File: src/rtl/sdram_stream_reader_if.sv
// Bundles the command, stream and SDRAM channel signals of the stream reader.
// master = the reader itself; slave = the environment (controller, consumer, command source).
interface sdram_stream_reader_if #(
    parameter int ADDR_BITS = 24,
    parameter int LEN_BITS  = 16
);
    logic                 start;
    logic [ADDR_BITS-1:0] start_addr;
    logic [LEN_BITS-1:0]  length;
    logic                 busy;
    logic                 done;
    logic                 rd_valid;
    logic                 rd_ready;
    logic [15:0]          rd_data;
    logic                 mem_req;
    logic                 mem_ack;
    logic                 mem_we;
    logic [ADDR_BITS-1:0] mem_address;
    logic [15:0]          mem_data_write;
    logic [15:0]          mem_data_read;

    modport master (
        input  start, start_addr, length, rd_ready, mem_ack, mem_data_read,
        output busy, done, rd_valid, rd_data, mem_req, mem_we, mem_address, mem_data_write
    );

    modport slave (
        output start, start_addr, length, rd_ready, mem_ack, mem_data_read,
        input  busy, done, rd_valid, rd_data, mem_req, mem_we, mem_address, mem_data_write
    );
endinterface

File: src/rtl/sdram_stream_reader.sv
// Reads a run of consecutive SDRAM words over a req/ack toggle channel into a
// small first-word-fall-through FIFO drained through a valid/ready port.
module sdram_stream_reader #(
    parameter int ADDR_BITS = 24,
    parameter int LEN_BITS  = 16,
    parameter int DEPTH     = 8
) (
    input  logic                 clk,
    input  logic                 rst,
    sdram_stream_reader_if.master bus
);
    localparam int PTR_BITS = $clog2(DEPTH);
    localparam logic [PTR_BITS:0] FULL_COUNT = (PTR_BITS + 1)'(DEPTH);

    typedef enum logic [1:0] {ST_IDLE, ST_ISSUE, ST_WAIT, ST_FINISH} state_t;

    state_t               state_q, state_d;
    logic [ADDR_BITS-1:0] addr_q, addr_d;
    logic [ADDR_BITS-1:0] mem_address_q, mem_address_d;
    logic [LEN_BITS-1:0]  remaining_q, remaining_d;
    logic                 mem_req_q, mem_req_d;
    logic                 busy_q, busy_d;
    logic                 done_q, done_d;

    logic [15:0]          fifo_mem [DEPTH];
    logic [PTR_BITS-1:0]  wr_ptr_q, rd_ptr_q;
    logic [PTR_BITS:0]    count_q;

    logic                 synced;
    logic                 push;
    logic                 pop;
    logic                 flush;
    logic                 rd_valid;

    // Any ack that is still owed (stale after reset, or from an aborted
    // transfer) blocks issue, and only WAIT ever pushes, so such data is dropped.
    assign synced   = (mem_req_q == bus.mem_ack);
    assign rd_valid = (count_q != '0);
    assign pop      = rd_valid && bus.rd_ready && !flush;

    always_comb begin
        state_d       = state_q;
        addr_d        = addr_q;
        mem_address_d = mem_address_q;
        remaining_d   = remaining_q;
        mem_req_d     = mem_req_q;
        busy_d        = busy_q;
        done_d        = 1'b0;
        push          = 1'b0;
        flush         = 1'b0;

        if (bus.start) begin
            flush       = 1'b1;
            addr_d      = bus.start_addr;
            remaining_d = bus.length;
            busy_d      = 1'b1;
            state_d     = (bus.length == '0) ? ST_FINISH : ST_ISSUE;
        end else begin
            unique case (state_q)
                ST_IDLE: ;
                ST_ISSUE: begin
                    if (remaining_q != '0 && count_q < FULL_COUNT && synced) begin
                        mem_req_d     = ~mem_req_q;
                        mem_address_d = addr_q;
                        state_d       = ST_WAIT;
                    end
                end
                ST_WAIT: begin
                    if (synced) begin
                        push        = 1'b1;
                        addr_d      = addr_q + ADDR_BITS'(1);
                        remaining_d = remaining_q - LEN_BITS'(1);
                        state_d     = (remaining_q == LEN_BITS'(1)) ? ST_FINISH : ST_ISSUE;
                    end
                end
                ST_FINISH: begin
                    if (count_q == '0) begin
                        busy_d  = 1'b0;
                        done_d  = 1'b1;
                        state_d = ST_IDLE;
                    end
                end
            endcase
        end
    end

    always_ff @(posedge clk or posedge rst) begin
        if (rst) begin
            state_q       <= ST_IDLE;
            addr_q        <= '0;
            mem_address_q <= '0;
            remaining_q   <= '0;
            mem_req_q     <= 1'b0;
            busy_q        <= 1'b0;
            done_q        <= 1'b0;
        end else begin
            state_q       <= state_d;
            addr_q        <= addr_d;
            mem_address_q <= mem_address_d;
            remaining_q   <= remaining_d;
            mem_req_q     <= mem_req_d;
            busy_q        <= busy_d;
            done_q        <= done_d;
        end
    end

    // Slot space was reserved at issue, so a push can never find the FIFO full.
    always_ff @(posedge clk or posedge rst) begin
        if (rst) begin
            wr_ptr_q <= '0;
            rd_ptr_q <= '0;
            count_q  <= '0;
        end else if (flush) begin
            wr_ptr_q <= '0;
            rd_ptr_q <= '0;
            count_q  <= '0;
        end else begin
            if (push) begin
                wr_ptr_q <= wr_ptr_q + PTR_BITS'(1);
            end
            if (pop) begin
                rd_ptr_q <= rd_ptr_q + PTR_BITS'(1);
            end
            if (push && !pop) begin
                count_q <= count_q + (PTR_BITS + 1)'(1);
            end else if (pop && !push) begin
                count_q <= count_q - (PTR_BITS + 1)'(1);
            end
        end
    end

    always_ff @(posedge clk) begin
        if (push) begin
            fifo_mem[wr_ptr_q] <= bus.mem_data_read;
        end
    end

    assign bus.rd_valid       = rd_valid;
    assign bus.rd_data        = rd_valid ? fifo_mem[rd_ptr_q] : 16'h0000;
    assign bus.busy           = busy_q;
    assign bus.done           = done_q;
    assign bus.mem_req        = mem_req_q;
    assign bus.mem_address    = mem_address_q;
    assign bus.mem_we         = 1'b0;
    assign bus.mem_data_write = 16'h0000;
endmodule

File: src/flat_wrapper.sv
// flat-port wrapper written by rule: the top's interface ports become plain ports
module sdram_stream_reader_flat 
#(
    parameter int ADDR_BITS = 24,
    parameter int LEN_BITS  = 16,
    parameter int DEPTH     = 8
)
  (clk, rst, bus_start, bus_start_addr, bus_length, bus_rd_ready, bus_mem_ack, bus_mem_data_read, bus_busy, bus_done, bus_rd_valid, bus_rd_data, bus_mem_req, bus_mem_we, bus_mem_address, bus_mem_data_write);
  sdram_stream_reader_if #(.ADDR_BITS(ADDR_BITS), .LEN_BITS(LEN_BITS)) bus_i ();
  input  logic clk;
  input  logic rst;
  input wire logic [$bits(bus_i.start)-1:0] bus_start;
  input wire logic [$bits(bus_i.start_addr)-1:0] bus_start_addr;
  input wire logic [$bits(bus_i.length)-1:0] bus_length;
  input wire logic [$bits(bus_i.rd_ready)-1:0] bus_rd_ready;
  input wire logic [$bits(bus_i.mem_ack)-1:0] bus_mem_ack;
  input wire logic [$bits(bus_i.mem_data_read)-1:0] bus_mem_data_read;
  output wire logic [$bits(bus_i.busy)-1:0] bus_busy;
  output wire logic [$bits(bus_i.done)-1:0] bus_done;
  output wire logic [$bits(bus_i.rd_valid)-1:0] bus_rd_valid;
  output wire logic [$bits(bus_i.rd_data)-1:0] bus_rd_data;
  output wire logic [$bits(bus_i.mem_req)-1:0] bus_mem_req;
  output wire logic [$bits(bus_i.mem_we)-1:0] bus_mem_we;
  output wire logic [$bits(bus_i.mem_address)-1:0] bus_mem_address;
  output wire logic [$bits(bus_i.mem_data_write)-1:0] bus_mem_data_write;
  assign bus_i.start = bus_start;
  assign bus_i.start_addr = bus_start_addr;
  assign bus_i.length = bus_length;
  assign bus_i.rd_ready = bus_rd_ready;
  assign bus_i.mem_ack = bus_mem_ack;
  assign bus_i.mem_data_read = bus_mem_data_read;
  assign bus_busy = bus_i.busy;
  assign bus_done = bus_i.done;
  assign bus_rd_valid = bus_i.rd_valid;
  assign bus_rd_data = bus_i.rd_data;
  assign bus_mem_req = bus_i.mem_req;
  assign bus_mem_we = bus_i.mem_we;
  assign bus_mem_address = bus_i.mem_address;
  assign bus_mem_data_write = bus_i.mem_data_write;
  sdram_stream_reader #(.ADDR_BITS(ADDR_BITS), .LEN_BITS(LEN_BITS), .DEPTH(DEPTH)) u_core (.clk(clk), .rst(rst), .bus(bus_i));
endmodule
File: config.mk
export PLATFORM = asap7
export DESIGN_NAME = sdram_stream_reader_flat
export DESIGN_NICKNAME = d
export VERILOG_FILES = /design/src/rtl/sdram_stream_reader_if.sv /design/src/rtl/sdram_stream_reader.sv /design/src/flat_wrapper.sv
export SDC_FILE = /design/constraint.sdc
export NUM_CORES = 1
export LEC_CHECK = 0
export ABC_AREA = 1
export BUFFER_PORTS_ARGS = -buffer_cell BUFx2_ASAP7_75t_R
export CAP_MARGIN = 5
export CORE_ASPECT_RATIO = 0.9
export CORE_MARGIN = 1
export CORE_UTILIZATION = 40
export CORNER = BC
export CTS_BUF_LIST = BUFx16f_ASAP7_75t_R
export DETAILED_ROUTE_END_ITERATION = 7
export PLACE_DENSITY = 0.61
export SKIP_LAST_GASP = 1
export SYNTH_ARGS = -nofsm -noshare
export SYNTH_HDL_FRONTEND = slang
export SYNTH_SLANG_ARGS = --single-unit
File: constraint.sdc
# times in ps, capacitances in fF
create_clock -name clk -period 200 [get_ports clk]
set_input_delay 20 -clock clk [delete_from_list [all_inputs] [get_ports clk]]
set_output_delay 20 -clock clk [all_outputs]
set_load 10 [all_outputs]
; Word-level counts from Yosys, hierarchy flattened
; Memories as Yosys holds them, arrays and structs flattened.
; Index checks and enable logic that the tools add are counted.
[op_classes]
n_addsub = 6
multipliers = 0
div_mod_pow = 0
n_lt_le_gt_ge = 1
n_eq_ne = 8
shift = 0
muxes = 33
bitwise = 2
n_reduce_logical = 25
[ops]
columns = operator, count
row1 = $mux W24, 3
row2 = $mux W16, 4
row3 = $add A24 B1 Y24 const B, 1
row4 = $eq A16 B1 Y1 const B, 1
row5 = $logic_not A16 Y1, 1
row6 = $reduce_bool A16 Y1, 1
row7 = $sub A16 B1 Y16 const B, 1
row8 = $mux W1, 12
row9 = $mux W2, 6
row10 = $mux W3, 4
row11 = $mux W4, 3
row12 = $reduce_bool A2 Y1, 6
row13 = $ne A3 B2 Y1 const B, 3
row14 = $reduce_bool A4 Y1, 2
row15 = $add A3 B1 Y3 const B, 2
row16 = $logic_and A1 B1 Y1, 6
row17 = $pmux W2 S3, 1
row18 = $add A4 B1 Y4 const B, 1
row19 = $eq A2 B2 Y1 const B, 2
row20 = $logic_not A4 Y1, 1
row21 = $lt A4 B4 Y1 const B, 1
row22 = $reduce_and A2 Y1, 2
row23 = $reduce_and A4 Y1, 1
row24 = $sub A4 B1 Y4 const B, 1
row25 = other kinds (6), 9
[totals]
reg_bits = 79
latch_bits = 0
ram_bits = 128
romBits = 0
in_bits = 61
out_inout_bits = 61
wordCells = 86
mem_count = 1
[mem_list]
columns = memory, depth, word_bits, rd, rd_clocked_by_memory_dff, write_ports, line_no
row1 = u_core.fifo_mem, 8, 16, 1, 0, 1, sdram_stream_reader.sv:25  ; logic [15:0] fifo_mem [DEPTH];

; Logic depth before layout (Yosys ltp)
; Gate-level depths: netlist of run 1.
[depth]
depth_word = 9
ltp_mapped = 10
depth_no_buf = 10

; Worst setup path after synthesis of run 1
; OpenSTA, ideal clock, no wires.
[synth_path]
kind = reg-to-output
startpoint = reg u_core.count_q[0]
endpoint = out bus_rd_data[10]
t_arrival_ps = 218.2
required_time_ps = 180.0
path_slack_ps = -38.2
stages_incl_launch_ff = 6
n_path_buf = 1
cell_sequence = DFFASRHQNx1 AND3x1 NAND2x2 INVx1 BUFx2 AOI21x1
[synth_between]
elab_chain_cells = 2
[synth_rtl]
columns = item, line_no
row1 = start: declaration, sdram_stream_reader.sv:27  ; logic [PTR_BITS:0] count_q;
row2 = start signal: assignment, sdram_stream_reader.sv:125  ; count_q <= count_q + (PTR_BITS + 1)'(1);
row3 = start signal: assignment, sdram_stream_reader.sv:127  ; count_q <= count_q - (PTR_BITS + 1)'(1);
row4 = $reduce_bool A4 Y1, sdram_stream_reader.sv:38  ; assign rd_valid = (count_q != '0);
row5 = via bus_rd_valid, flat_wrapper.sv:20  ; output wire logic [$bits(bus_i.rd_valid)-1:0] bus_rd_valid;
row6 = $mux W16, sdram_stream_reader.sv:139  ; assign bus.rd_data = rd_valid ? fifo_mem[rd_ptr_q] : 16'h0000;
row7 = end: declaration, flat_wrapper.sv:21  ; output wire logic [$bits(bus_i.rd_data)-1:0] bus_rd_data;
; The timed path passes the listed nets, and every way through them passes these cells.

; Worst setup path in the final report of run 1
[layout_path]
startpoint = reg u_core.rd_ptr_q[1]
endpoint = out bus_rd_data[6]
[layout_between]
elab_chain_cells = 2
[layout_rtl]
columns = item, line_no
row1 = start: declaration, sdram_stream_reader.sv:26  ; logic [PTR_BITS-1:0] wr_ptr_q, rd_ptr_q;
row2 = start signal: assignment, sdram_stream_reader.sv:122  ; rd_ptr_q <= rd_ptr_q + PTR_BITS'(1);
row3 = $mem_v2 Z8 W16, --
row4 = $mux W16, sdram_stream_reader.sv:139
; Every way passes these cells.

==> results of run 1 <==
==> worst register-to-register path, stage delays in order, from the launching register on <==
cell         delay, ps
DFFASRHQNx1         46
XOR2x2              33
NAND3x2             11
BUFx6f              17
BUFx6f              14
NOR2x2              15
NAND2x2             20
BUFx6f              22
NAND2x2             16
OA21x2              16
==> state kept, by name, indices dropped and copies added (netlist names) <==
register	count
u_core.rd_ptr_q	3
u_core.fifo_mem	128
u_core.bus.busy	1
u_core.count_q	4
u_core.remaining_q	16
u_core.addr_q	24
u_core.wr_ptr_q	3
u_core.state_q	2
u_core.bus.mem_address	24
u_core.bus.done	1
u_core.bus.mem_req	1
==> path summary, 6_finish.rpt <==
kind | from | to | slack, ps | depth (start not counted)
worst max-delay path | u_core.rd_ptr_q[1]$_DFFE_PP0P_ | bus_rd_data[6] | -53 | 7
worst min-delay path | bus_mem_data_read[4] | u_core.fifo_mem[5][4]$_DFFE_PP_ | 3 | 3
worst max register to register | u_core.bus.mem_req$_DFFE_PP0P_ | u_core.fifo_mem[7][2]$_DFFE_PP_ | -21 | 9
worst min register to register | u_core.remaining_q[10]$_DFFE_PP0P_ | u_core.remaining_q[10]$_DFFE_PP0P_ | 39 | 1
max in group asynchronous | rst | u_core.addr_q[23]$_DFFE_PP0P_ | 125 | 5
min in group asynchronous | rst | u_core.remaining_q[7]$_DFFE_PP0P_ | 4 | 4
==> cell usage in the layout, fill, tap and decap left out, types with 30 or more instances in the layout <==
| master | count |
|---|---|
| AO21x1 | 207 |
| BUFx2 | 185 |
| OA21x2 | 139 |
| DFFHQNx1 | 128 |
| NAND2x2 | 118 |
| INVx1 | 85 |
| BUFx6f | 80 |
| DFFASRHQNx1 | 79 |
| TIEHIx1 | 79 |
| BUFx3 | 69 |
| NAND2x1 | 50 |
| NOR2x1 | 36 |
| AOI21x1 | 30 |
==> cell families (layout without fill, tap and decap cells) <==
kind of cell | Yosys count | count (layout) | synth area share, %
XOR/XNOR | 14 | 14 | 1.47
adder cells (fa/ha/maj) | 1 | 1 | 0.133
flip-flops | 207 | 207 | 43.9
other | 2 | 96 | 0.0571
AO/OA/AOI/OAI | 447 | 448 | 29.3
AND/OR/NAND/NOR | 288 | 288 | 17.9
buffers and inverters | 180 | 466 | 7.26
==> per-stage QoR <==
step | instance area, um2 | power (W) | cells | setup slack (ps)
after CTS | 192 | 0.00695 | 1629 | -49.3
after global placement | 173 | 0.00540 | 1483 | -8.13
after floorplan | 158 | 0.00473 | 1233 | -33.4
final | 203 | 0.00718 | 1656 | -53.0
after global routing | 203 | 0.00737 | 1656 | -61.2
after detailed placement | 173 | 0.00541 | 1483 | -10.4
==> power by group through the flow <==
stage | sequential [W] | clock (W) | combinational [W]
global placement | 0.00217 | 0 | 0.00323
floorplan | 0.00217 | 0 | 0.00256
detailed placement | 0.00217 | 0 | 0.00324
global route | 0.00218 | 0.00126 | 0.00392
CTS | 0.00214 | 0.00123 | 0.00358
finish | 0.00217 | 0.00122 | 0.00379
==> repair_timing <==
action / in CTS / in global routing
gates resized for setup: 128 / 161
setup buffers: 11 / 19
hold buffers: 90 / 0
hold endpoints to repair: 188 / 0
setup endpoints to repair: 177 / 199
cloned: 24 / 8
pin swaps: 12 / 20
==> layout make-up <==
| cell class | instances | share of cell area, % |
|---|---|---|
| inverter | 91 | 2.05 |
| tap | 136 | 1.96 |
| clock buffer | 13 | 2.06 |
| timing repair buffer | 354 | 17.4 |
| multi-input combinational | 751 | 40.8 |
| clock inverter | 8 | 0.525 |
| sequential | 207 | 33.2 |
| tie | 96 | 2.07 |
==> routing by layer <==
| layer | up-vias | routed length, um | global-route usage (%) |
|---|---|---|---|
| M1 | 4455 | - | - |
| M2 | 6485 | 1530 | 23.6 |
| M3 | 734 | 1750 | 17.7 |
| M4 | 120 | 349 | 1.60 |
| M5 | 0 | 125 | 2.02 |
| M6 | 0 | 0 | 0 |
| M7 | - | 0 | 0 |
==> Yosys cell counts, drive strengths merged (2+ instances only) <==
cell type	n
BUF	89
AND4	2
AO221	8
AO32	6
AO21	209
AND3	19
INV	91
NAND3	8
NAND2	168
XOR2	13
OA211	6
AND2	19
AOI22	2
NOR3	4
DFFASRHQN	79
AO22	12
AOI21	30
DFFHQN	128
AOI221	2
OR3	2
NOR2	56
OA21	139
OAI22	7
OAI21	25
OR4	7
==> metrics.md, run 1 <==
| Metric | Value |
|---|---|
| Failing checks | negative setup slack |
| Number of distinct library cells after synthesis | 44 |
| Power Internal | 0.00425 W |
| Via count | 11,800 |
| Vias in the first global route | 10,400 |
| # diodes | 0 |
| CTS tree | done |
| Post-synth top area share | 24.4% |
| Row cnt | 68 |
| Nets | 1,576 |
| Drt wl/cell | 2.26 um |
| Final Cycle Share | 126% |
| Final WS setup | -53.0 ps |
| Multi-input gate area | 82.6 um2 |
| Fraction of layout cells with a size suffix above 1 | 46.8% |
| Switch share | 40.8% |
| Status | finished, violations left |
| Buf+Inv Stages, Crit Path | 3 |
| Final worst path period need | 253 ps |
| Crit. End Element | primary output |
| Clk network pwr share | 16.9% |
| Leakage power of the design | 139 nW |
| Sw power | 0.00293 W |
| WL final | 3750 um |
| Setup TNS | -2532 ps |
| Seq/Total Area, Yosys | 43.9% |
| DR pass1 iterations | 4 |
| Port Buffer Count | 104 |
| Core ar. | 378 um2 |
| Seq pwr share | 30.2% |
| Synthesized instance count | 1,139 |
| Global Route Usage Sum | 9.19% |
| Routability cong. | 0.551 |
| Fin util | 53.6% |
| CP startpoint kind | flip-flop |
| Hold Slack | 3.39 ps |
| Cell area after synthesis | 153 um2 |
| Synth area leader | DFFHQNx1 |
| Worst-path fanout max | 28 |
| Worst Path Required | 180 ps |
| Grt total ovfl | 0 |
| Width of the die | 22.6 um |
| Worst Skew | 6.33 ps |
| IO Pins | 122 |
| Largest net degree at the start of global routing | 43 |
| Ys async rst share | 38.2% |
| Ys Warns | 1 |
| RSZ-0062 raised after global routing | true |
| CP Cell Sequence | INVx1, BUFx10, AO21x1, AO21x1, AO21x1, AOI21x1, BUFx6f |
| Die Area | 465 um2 |
| Number of max-cap violations | 0 |
| Routed vias/inst | 7.12 |
| Seq. cell area | 67.3 um2 |
| CTS Buffer Depth | 3 |
| Syn_area_per_cell | 0.135 um2 |
| Area Growth Syn to Fin | 32.2% |
| CP max stage delay | 45 ps |
| Final-report hold violation count | 0 |
| Detail Route Antenna Nets | 0 |
| DIE HEIGHT | 20.6 um |
| Clock latency on the worst-skew pair | 54 ps |
| Clk slew on worst S/H paths | 16 ps |
| Clock Sinks | 207 |
| First-pass GRT wire length | 5560 um |
| Worst Tran Pin Value | 104 ps |
| Slew Limit Headroom | 67.6% |
| Peak supply drop | 0.0146 V |
| Initial Utilization | 40.6% |
| Combinational share of power | 52.8% |
| Root Buffer | BUFx16f |
| CTS H-Tree Depth | 1 |
| Fill cell count | 1,913 |
| Final Setup Violations | 184 |
| Crit-path leading delay family | compound AO/OA/AOI/OAI gates |
| Data arrival, critical path | 233 ps |
| Crit path kind | flip-flop to primary output |
| #FFs+latches synth | 207 |
| Slew Viols, Final | 0 |
| Crit-path slowest cell | DFFASRHQNx1 |
| Dominant cells by area after synthesis | DFFHQNx1, DFFASRHQNx1, AO21x1, OA21x2, NAND2x1 |
| CTS buffer count | 13 |
| DRC Markers | 0 |
| FMAX | 3.95 GHz |
| Post-DP HPWL | 2290 um |
| DR iter-0 viols | 277 |
| Main flop type after synthesis | DFFHQNx1 |
| Min-delay worst type | primary input to flip-flop |
| Most frequent CP cell | AO21x1 |
| Power Density | 35,400 nW/um2 |
(Power assumes the default switching activity.)
==> run 2, diff against run 1 <==
--- a/config.mk
+++ b/config.mk
@@ -6,15 +6,17 @@
 export NUM_CORES = 1
 export LEC_CHECK = 0
 export ABC_AREA = 1
-export BUFFER_PORTS_ARGS = -buffer_cell BUFx2_ASAP7_75t_R
 export CAP_MARGIN = 5
 export CORE_ASPECT_RATIO = 0.9
 export CORE_MARGIN = 1
 export CORE_UTILIZATION = 40
 export CORNER = BC
 export CTS_BUF_LIST = BUFx16f_ASAP7_75t_R
+export CTS_CLUSTER_DIAMETER = 25
 export DETAILED_ROUTE_END_ITERATION = 7
-export PLACE_DENSITY = 0.61
+export DONT_BUFFER_PORTS = 1
+export PLACE_DENSITY = 0.58
+export RECOVER_POWER = 25
 export SKIP_LAST_GASP = 1
 export SYNTH_ARGS = -nofsm -noshare
 export SYNTH_HDL_FRONTEND = slang
==> run 2 against run 1 <==
Net effect:
- maximum frequency down 0.35%
- largest cell class unchanged
- highest routed layer unchanged
- total power is 1.8% lower
- final area decreased by 3.8%
- combinational power is 4% lower
- the flow still finishes with violations (negative setup slack)
- first-iteration DRC count shrank 17%
- count of clock-buffer cells in the layout is 1 higher
- clock power about the same
==> metrics.md, run 2 (synthesized netlist as in run 1, its figures left out) <==
| Metric | Value |
|---|---|
| Most common cell after layout, fill and taps aside | AO21x1 |
| Port Buffer Count | 0 (-100%) |
| CTS tree | done |
| Clock Sinks | 207 (unchanged) |
| Global Route Usage Sum | 9.00% (-0.19 points) |
| Slew Limit Headroom | 56.0% (-12 points) |
| Routability cong. | 0.558 (+1.3%) |
| Final-report hold violation count | 0 (unchanged) |
| Grt total ovfl | 0 (unchanged) |
| Fin util | 51.6% (-2.1 points) |
| Reg2Reg Setup Slack | -13 ps (+8 ps) |
| Vias in the first global route | 10,400 (-0.64%) |
| Failing checks | negative setup slack |
| Final worst path period need | 254 ps (+0.884 ps) |
| Largest Register | u_core.fifo_mem |
| Clock latency on the worst-skew pair | 53 ps (about the same) |
| First-pass GRT wire length | 5450 um (-1.8%) |
| WL final | 3780 um (+0.80%) |
| Final Setup Violations | 114 (-38%) |
| CTS buffer count | 13 (unchanged) |
| DR iter-0 viols | 230 (-17%) |
| Crit path kind | flip-flop to primary output |
| DIE HEIGHT | 20.6 um (unchanged) |
| Worst Path Required | 180 ps (about the same) |
| Clk network pwr share | 17.5% (+0.6 points) |
| R2r startpoint | u_core.bus.mem_req$_DFFE_PP0P_ |
| Die Area | 465 um2 (unchanged) |
| Fraction of layout cells with a size suffix above 1 | 41.9% (-5.0 points) |
| Initial Utilization | 40.6% (unchanged) |
| DRC Markers | 0 (unchanged) |
| Row cnt | 68 (unchanged) |
| Min-delay worst type | primary input to flip-flop |
| Status | finished, violations left |
| Number of flip-flops in the largest register | 128 (unchanged) |
| Seq pwr share | 30.7% (+0.5 points) |
| Worst Tran Pin Value | 141 ps (+37.0 ps) |
| Crit path capture | bus_rd_data[13] |
| Combinational share of power | 51.8% (-1.0 points) |
| Post-DP HPWL | 2320 um (+1.1%) |
| CP max stage delay | 52 ps (+7 ps) |
| Worst Reg2Reg Path Length in Cells | 7 (-2) |
| Crit. End Element | primary output |
| Fin cells | 1,615 (-2.5%) |
| DR pass1 iterations | 4 (unchanged) |
| Worst-path fanout max | 9 (-68%) |
| Final WS setup | -53.9 ps (-0.884 ps) |
| Leakage power of the design | 131 nW (-5.9%) |
| Peak supply drop | 0.0132 V (-9.6%) |
| Detail Route Antenna Nets | 0 (unchanged) |
| Switch share | 41.1% (+0.28 points) |
| Fill cell count | 1,888 (-1.3%) |
| Core ar. | 378 um2 (unchanged) |
| RSZ-0062 raised after global routing | true |
| Routed vias/inst | 7.20 (+1.1%) |
| Hold Slack | 3.11 ps (-0.282 ps) |
| Worst Skew | 5.26 ps (-1.07 ps) |
| Number of max-cap violations | 0 (unchanged) |
| Hold Path Origin | bus_mem_data_read[2] |
| Clk slew on worst S/H paths | 16 ps (about the same) |
| # diodes | 0 (unchanged) |
| Power Internal | 0.00415 W (-2.3%) |
| Power Density | 36,200 nW/um2 (+2.1%) |
| Post-placement cell count | 1,399 (-5.7%) |
| Drt wl/cell | 2.34 um (+3.4%) |
| FF-to-FF End | u_core.fifo_mem[3][7]$_DFFE_PP_ |
| Final Cycle Share | 127% (+0.44 points) |
| Nets | 1,535 (-2.6%) |
| Crit-path slowest cell | DFFASRHQNx1 |
| IO Pins | 122 (unchanged) |
| Seq. cell area | 67.3 um2 (unchanged) |
| Multi-input gate area | 79.8 um2 (-3.4%) |
| Area Growth Syn to Fin | 27.2% |
| CP Cell Sequence | BUFx3, BUFx12f, AO21x1, AO21x1, AO21x1, AOI21x1, BUFx6f |
| Pre-CTS WS | -7.85 ps (+2.55 ps) |
| Setup TNS | -1267 ps (+1265 ps) |
| Commonest non-fill, non-tap cells in the layout | AO21x1, BUFx2, OA21x2, DFFHQNx1, NAND2x1 |
| Slew Viols, Final | 0 (unchanged) |
| CP Launch Point | u_core.rd_ptr_q[0]$_DFFE_PP0P_ |
| CTS Buffer Depth | 3 (unchanged) |
| CP startpoint kind | flip-flop |
| Via count | 11,600 (-1.4%) |
| Sw power | 0.00289 W (-1.2%) |
| Width of the die | 22.6 um (unchanged) |
| Data arrival, critical path | 234 ps (about the same) |
| Largest net degree at the start of global routing | 41 (-4.7%) |
| Most frequent CP cell | AO21x1 |
| FMAX | 3.94 GHz (-0.35%) |
| CTS H-Tree Depth | 1 (unchanged) |
| Root Buffer | BUFx16f |
-- run 2: cell type report --
type | count | area share, %
clock buffer | 14 | 2.30
clock inverter | 7 | 0.210
inverter | 91 | 2.13
multi-input combinational | 751 | 41.0
sequential | 207 | 34.5
tap | 136 | 2.04
tie | 96 | 2.16
timing repair buffer | 313 | 15.7
-- run 2: per-layer routing --
metal	GRT usage (%)	routed length [um]
M7	0	0
M6	0	0
M5	2.03	114
M4	1.94	367
M3	16.7	1710
M2	23.5	1580
-- run 2: through the flow --
step,total power (W),instance area (um2)
final,0.00704,195
after global routing,0.00723,195
after floorplan,0.00473,158
after global placement,0.00543,168
after detailed placement,0.00543,168
after CTS,0.00682,185
-- run 2: power groups by stage --
stage	Sequential [W]	Clock, W	Combinational [W]
after floorplan	0.00217	0	0.00256
after global placement	0.00217	0	0.00325
after detailed placement	0.00218	0	0.00326
after CTS	0.00214	0.00124	0.00344
after global routing	0.00218	0.00129	0.00377
final	0.00216	0.00123	0.00365
-- run 2: worst min-delay path by stage --
stage,slack [ps],end,cells after the start
3_5_place_dp,22,u_core.addr_q[23]$_DFFE_PP0P_,2
3_3_place_gp,22,u_core.addr_q[23]$_DFFE_PP0P_,2
5_1_grt,0.9,u_core.fifo_mem[3][1]$_DFFE_PP_,3
6_report,3,u_core.fifo_mem[3][2]$_DFFE_PP_,3
4_1_cts,0.09,u_core.state_q[1]$_DFFE_PP0P_,4
2_1_floorplan,21,u_core.addr_q[10]$_DFFE_PP0P_,2
-- run 2: what timing repair did --
item	CTS	global route
setup buffers	1	21
pin swaps	4	29
endpoints found under the setup margin	136	185
hold buffers	143	2
resized for setup	32	140
gates cloned	8	21
hold endpoints to repair	195	2
-- run 2: critical path, delay by kind of cell, from the launching register on --
| family | cells | cell delay (ps) |
|---|---|---|
| DFF | 1 | 52 |
| AOI/OAI and AO/OA | 4 | 65 |
| buffers and inverters | 3 | 57 |
==> run 3, diff against run 2 <==
--- a/config.mk
+++ b/config.mk
@@ -15,6 +15,8 @@
 export CTS_CLUSTER_DIAMETER = 25
 export DETAILED_ROUTE_END_ITERATION = 7
 export DONT_BUFFER_PORTS = 1
+export GPL_ROUTABILITY_DRIVEN = 0
+export GPL_TIMING_DRIVEN = 0
 export PLACE_DENSITY = 0.58
 export RECOVER_POWER = 25
 export SKIP_LAST_GASP = 1
==> run 3 against run 2 <==
Net effect:
- the run still ends with negative setup slack unresolved
- count of clock-buffer cells in the layout unchanged
- sequential cell count unchanged
- routed wire length is 1.7% higher
- global-route usage grew 0.62 points
- sequential power about the same
- largest power group unchanged
==> metrics.md, run 3 (synthesized netlist as in run 1, its figures left out) <==
| Metric | Value |
|---|---|
| First-pass GRT wire length | 5720 um (+4.9%) |
| Largest net degree at the start of global routing | 33 (-20%) |
| IO Pins | 122 (unchanged) |
| Nets | 1,537 (+0.13%) |
| Peak supply drop | 0.0134 V (+1.2%) |
| Crit. End Element | primary output |
| DR WL M3 | 1730 um (+0.70%) |
| Failing checks | negative setup slack |
| Slew Limit Headroom | 62.8% (+6.7 points) |
| Clock Sinks | 207 (unchanged) |
| Multi-input gate area | 80.2 um2 (+0.51%) |
| Number of max-cap violations | 0 (unchanged) |
| Combinational share of power | 49.6% (-2.2 points) |
| DIE HEIGHT | 20.6 um (unchanged) |
| Data arrival, critical path | 244 ps (+10 ps) |
| Slew Viols, Final | 0 (unchanged) |
| Final Cycle Share | 132% (+5.0 points) |
| Clk network pwr share | 18.4% (+0.9 points) |
| Die Area | 465 um2 (unchanged) |
| Switch share | 42.1% (+1.0 points) |
| CTS Buffer Depth | 3 (unchanged) |
| Routed vias/inst | 7.26 (+0.80%) |
| DR pass1 iterations | 3 (-1) |
| Worst-path fanout max | 6 (-3) |
| Min-delay worst type | primary input to flip-flop |
| M4 Wirelength | 352 um (-4.1%) |
| Power Density | 34,600 nW/um2 (-4.3%) |
| Core ar. | 378 um2 (unchanged) |
| Largest Register | u_core.fifo_mem |
| Area Growth Syn to Fin | 27.8% |
| Width of the die | 22.6 um (unchanged) |
| Leakage power of the design | 134 nW (+2.1%) |
| DRC Markers | 0 (unchanged) |
| # diodes | 0 (unchanged) |
| Worst Skew | 5.86 ps (+0.602 ps) |
| CTS buffer count | 13 (unchanged) |
| Global Route Usage Sum | 9.62% (+0.62 points) |
| Final Setup Violations | 175 (+54%) |
| Final WS setup | -63.9 ps (-10.0 ps) |
| Seq. cell area | 67.3 um2 (unchanged) |
| Port Buffer Count | 0 (unchanged) |
| CTS H-Tree Depth | 1 (unchanged) |
| Root Buffer | BUFx16f |
| Grt total ovfl | 0 (unchanged) |
| Sw power | 0.00285 W (-1.4%) |
| Commonest non-fill, non-tap cells in the layout | AO21x1, BUFx2, OA21x2, DFFHQNx1, NAND2x1 |
| Worst Tran Pin Value | 119 ps (-21.5 ps) |
| DR iter-0 viols | 252 (+9.6%) |
| CTS tree | done |
| Fraction of layout cells with a size suffix above 1 | 42.5% (+0.69 points) |
| Crit path kind | flip-flop to primary output |
| Status | finished, violations left |
| Hold Slack | 2.94 ps (-0.164 ps) |
| Most common cell after layout, fill and taps aside | AO21x1 |
| CP startpoint kind | flip-flop |
| Initial Utilization | 40.6% (unchanged) |
| Fill cell count | 1,949 (+3.2%) |
| Drt wl/cell | 2.38 um (+1.6%) |
| Seq pwr share | 32.0% (+1.3 points) |
| Fin util | 51.8% (+0.26 points) |
| Row cnt | 68 (unchanged) |
| WL final | 3840 um (+1.7%) |
| Vias in the first global route | 10,400 (+0.019%) |
| WL M2 | 1640 um (+4.2%) |
| Power Internal | 0.00393 W (-5.4%) |
| Final worst path period need | 264 ps (+10.0 ps) |
| RSZ-0062 raised after global routing | true |
| Worst Path Required | 180 ps (about the same) |
| Detail Route Antenna Nets | 0 (unchanged) |
| Clock latency on the worst-skew pair | 54 ps (about the same) |
| Via count | 11,700 (+0.92%) |
| Post-DP HPWL | 2610 um (+13%) |
| Clk slew on worst S/H paths | 15 ps (about the same) |
| FMAX | 3.79 GHz (-3.8%) |
| Final-report hold violation count | 0 (unchanged) |
| Number of flip-flops in the largest register | 128 (unchanged) |
run 3: timing repair:
item,in CTS,in global routing
setup endpoints to repair,203,191
cloned,18,6
setup buffers,48,14
hold buffers,141,1
resized for setup,163,118
pin swaps,45,50
hold endpoints to repair,198,1
run 3: critical path, cell delays in order (launching register included):
cell and delay (ps):
DFFASRHQNx1 53, INVx2 14, BUFx6f 18, BUFx12f 15, AO21x1 16, AO21x1 16, AO21x1 17, AOI21x1 34
run 3: power by group through the flow:
stage	Combinational (W)	Sequential, W	Clock [W]
floorplan	0.00256	0.00217	0
global placement	0.00280	0.00220	0
finish	0.00336	0.00217	0.00125
CTS	0.00326	0.00214	0.00126
global route	0.00347	0.00219	0.00130
detailed placement	0.00281	0.00219	0
run 3: stage by stage:
stage | setup TNS, ps | instance area [um2] | total power, W | worst slack, ps | std cells
final | -2086 | 196 | 0.00678 | -63.9 | 1617
after CTS | -1741 | 189 | 0.00665 | -65.1 | 1598
after floorplan | -337 | 158 | 0.00473 | -33.4 | 1233
after global routing | -3131 | 196 | 0.00696 | -73.5 | 1617
after detailed placement | -3583 | 163 | 0.00501 | -44.6 | 1371
after global placement | -4218 | 162 | 0.00500 | -44.5 | 1369
run 3: worst paths after layout:
kind | from | end | slack (ps) | cells after the start
worst max register to register | u_core.count_q[1]$_DFFE_PP0P_ | u_core.count_q[2]$_DFFE_PP0P_ | -21 | 9
worst min-delay path | bus_mem_data_read[8] | u_core.fifo_mem[7][8]$_DFFE_PP_ | 3 | 3
worst max-delay path | u_core.rd_ptr_q[0]$_DFFE_PP0P_ | bus_rd_data[5] | -64 | 7
min in group asynchronous | rst | u_core.remaining_q[6]$_DFFE_PP0P_ | 15 | 5
worst min register to register | u_core.remaining_q[10]$_DFFE_PP0P_ | u_core.remaining_q[10]$_DFFE_PP0P_ | 39 | 1
max in group asynchronous | rst | u_core.bus.mem_address[22]$_DFFE_PP0P_ | 105 | 6
run 3: area by class of cell:
type | count | area share (%)
inverters | 91 | 2.14
plain buffers | 87 | 5.36
multi-input cells | 750 | 41.0
repair buffers | 229 | 10.5
clock buffers | 14 | 2.29
well taps | 136 | 2.03
flip-flops and latches | 207 | 34.4
tie cells | 96 | 2.14
clock inverters | 7 | 0.261
run 3: layer usage:
metal | track usage [%] | vias up | part of all wire [%]
M1 | - | 4372 | -
M2 | 25.7 | 6552 | 43
M3 | 17.8 | 692 | 45
M4 | 1.77 | 117 | 9.2
M5 | 1.92 | 0 | 3.1
M6 | 0 | 0 | 0
M7 | 0 | - | 0
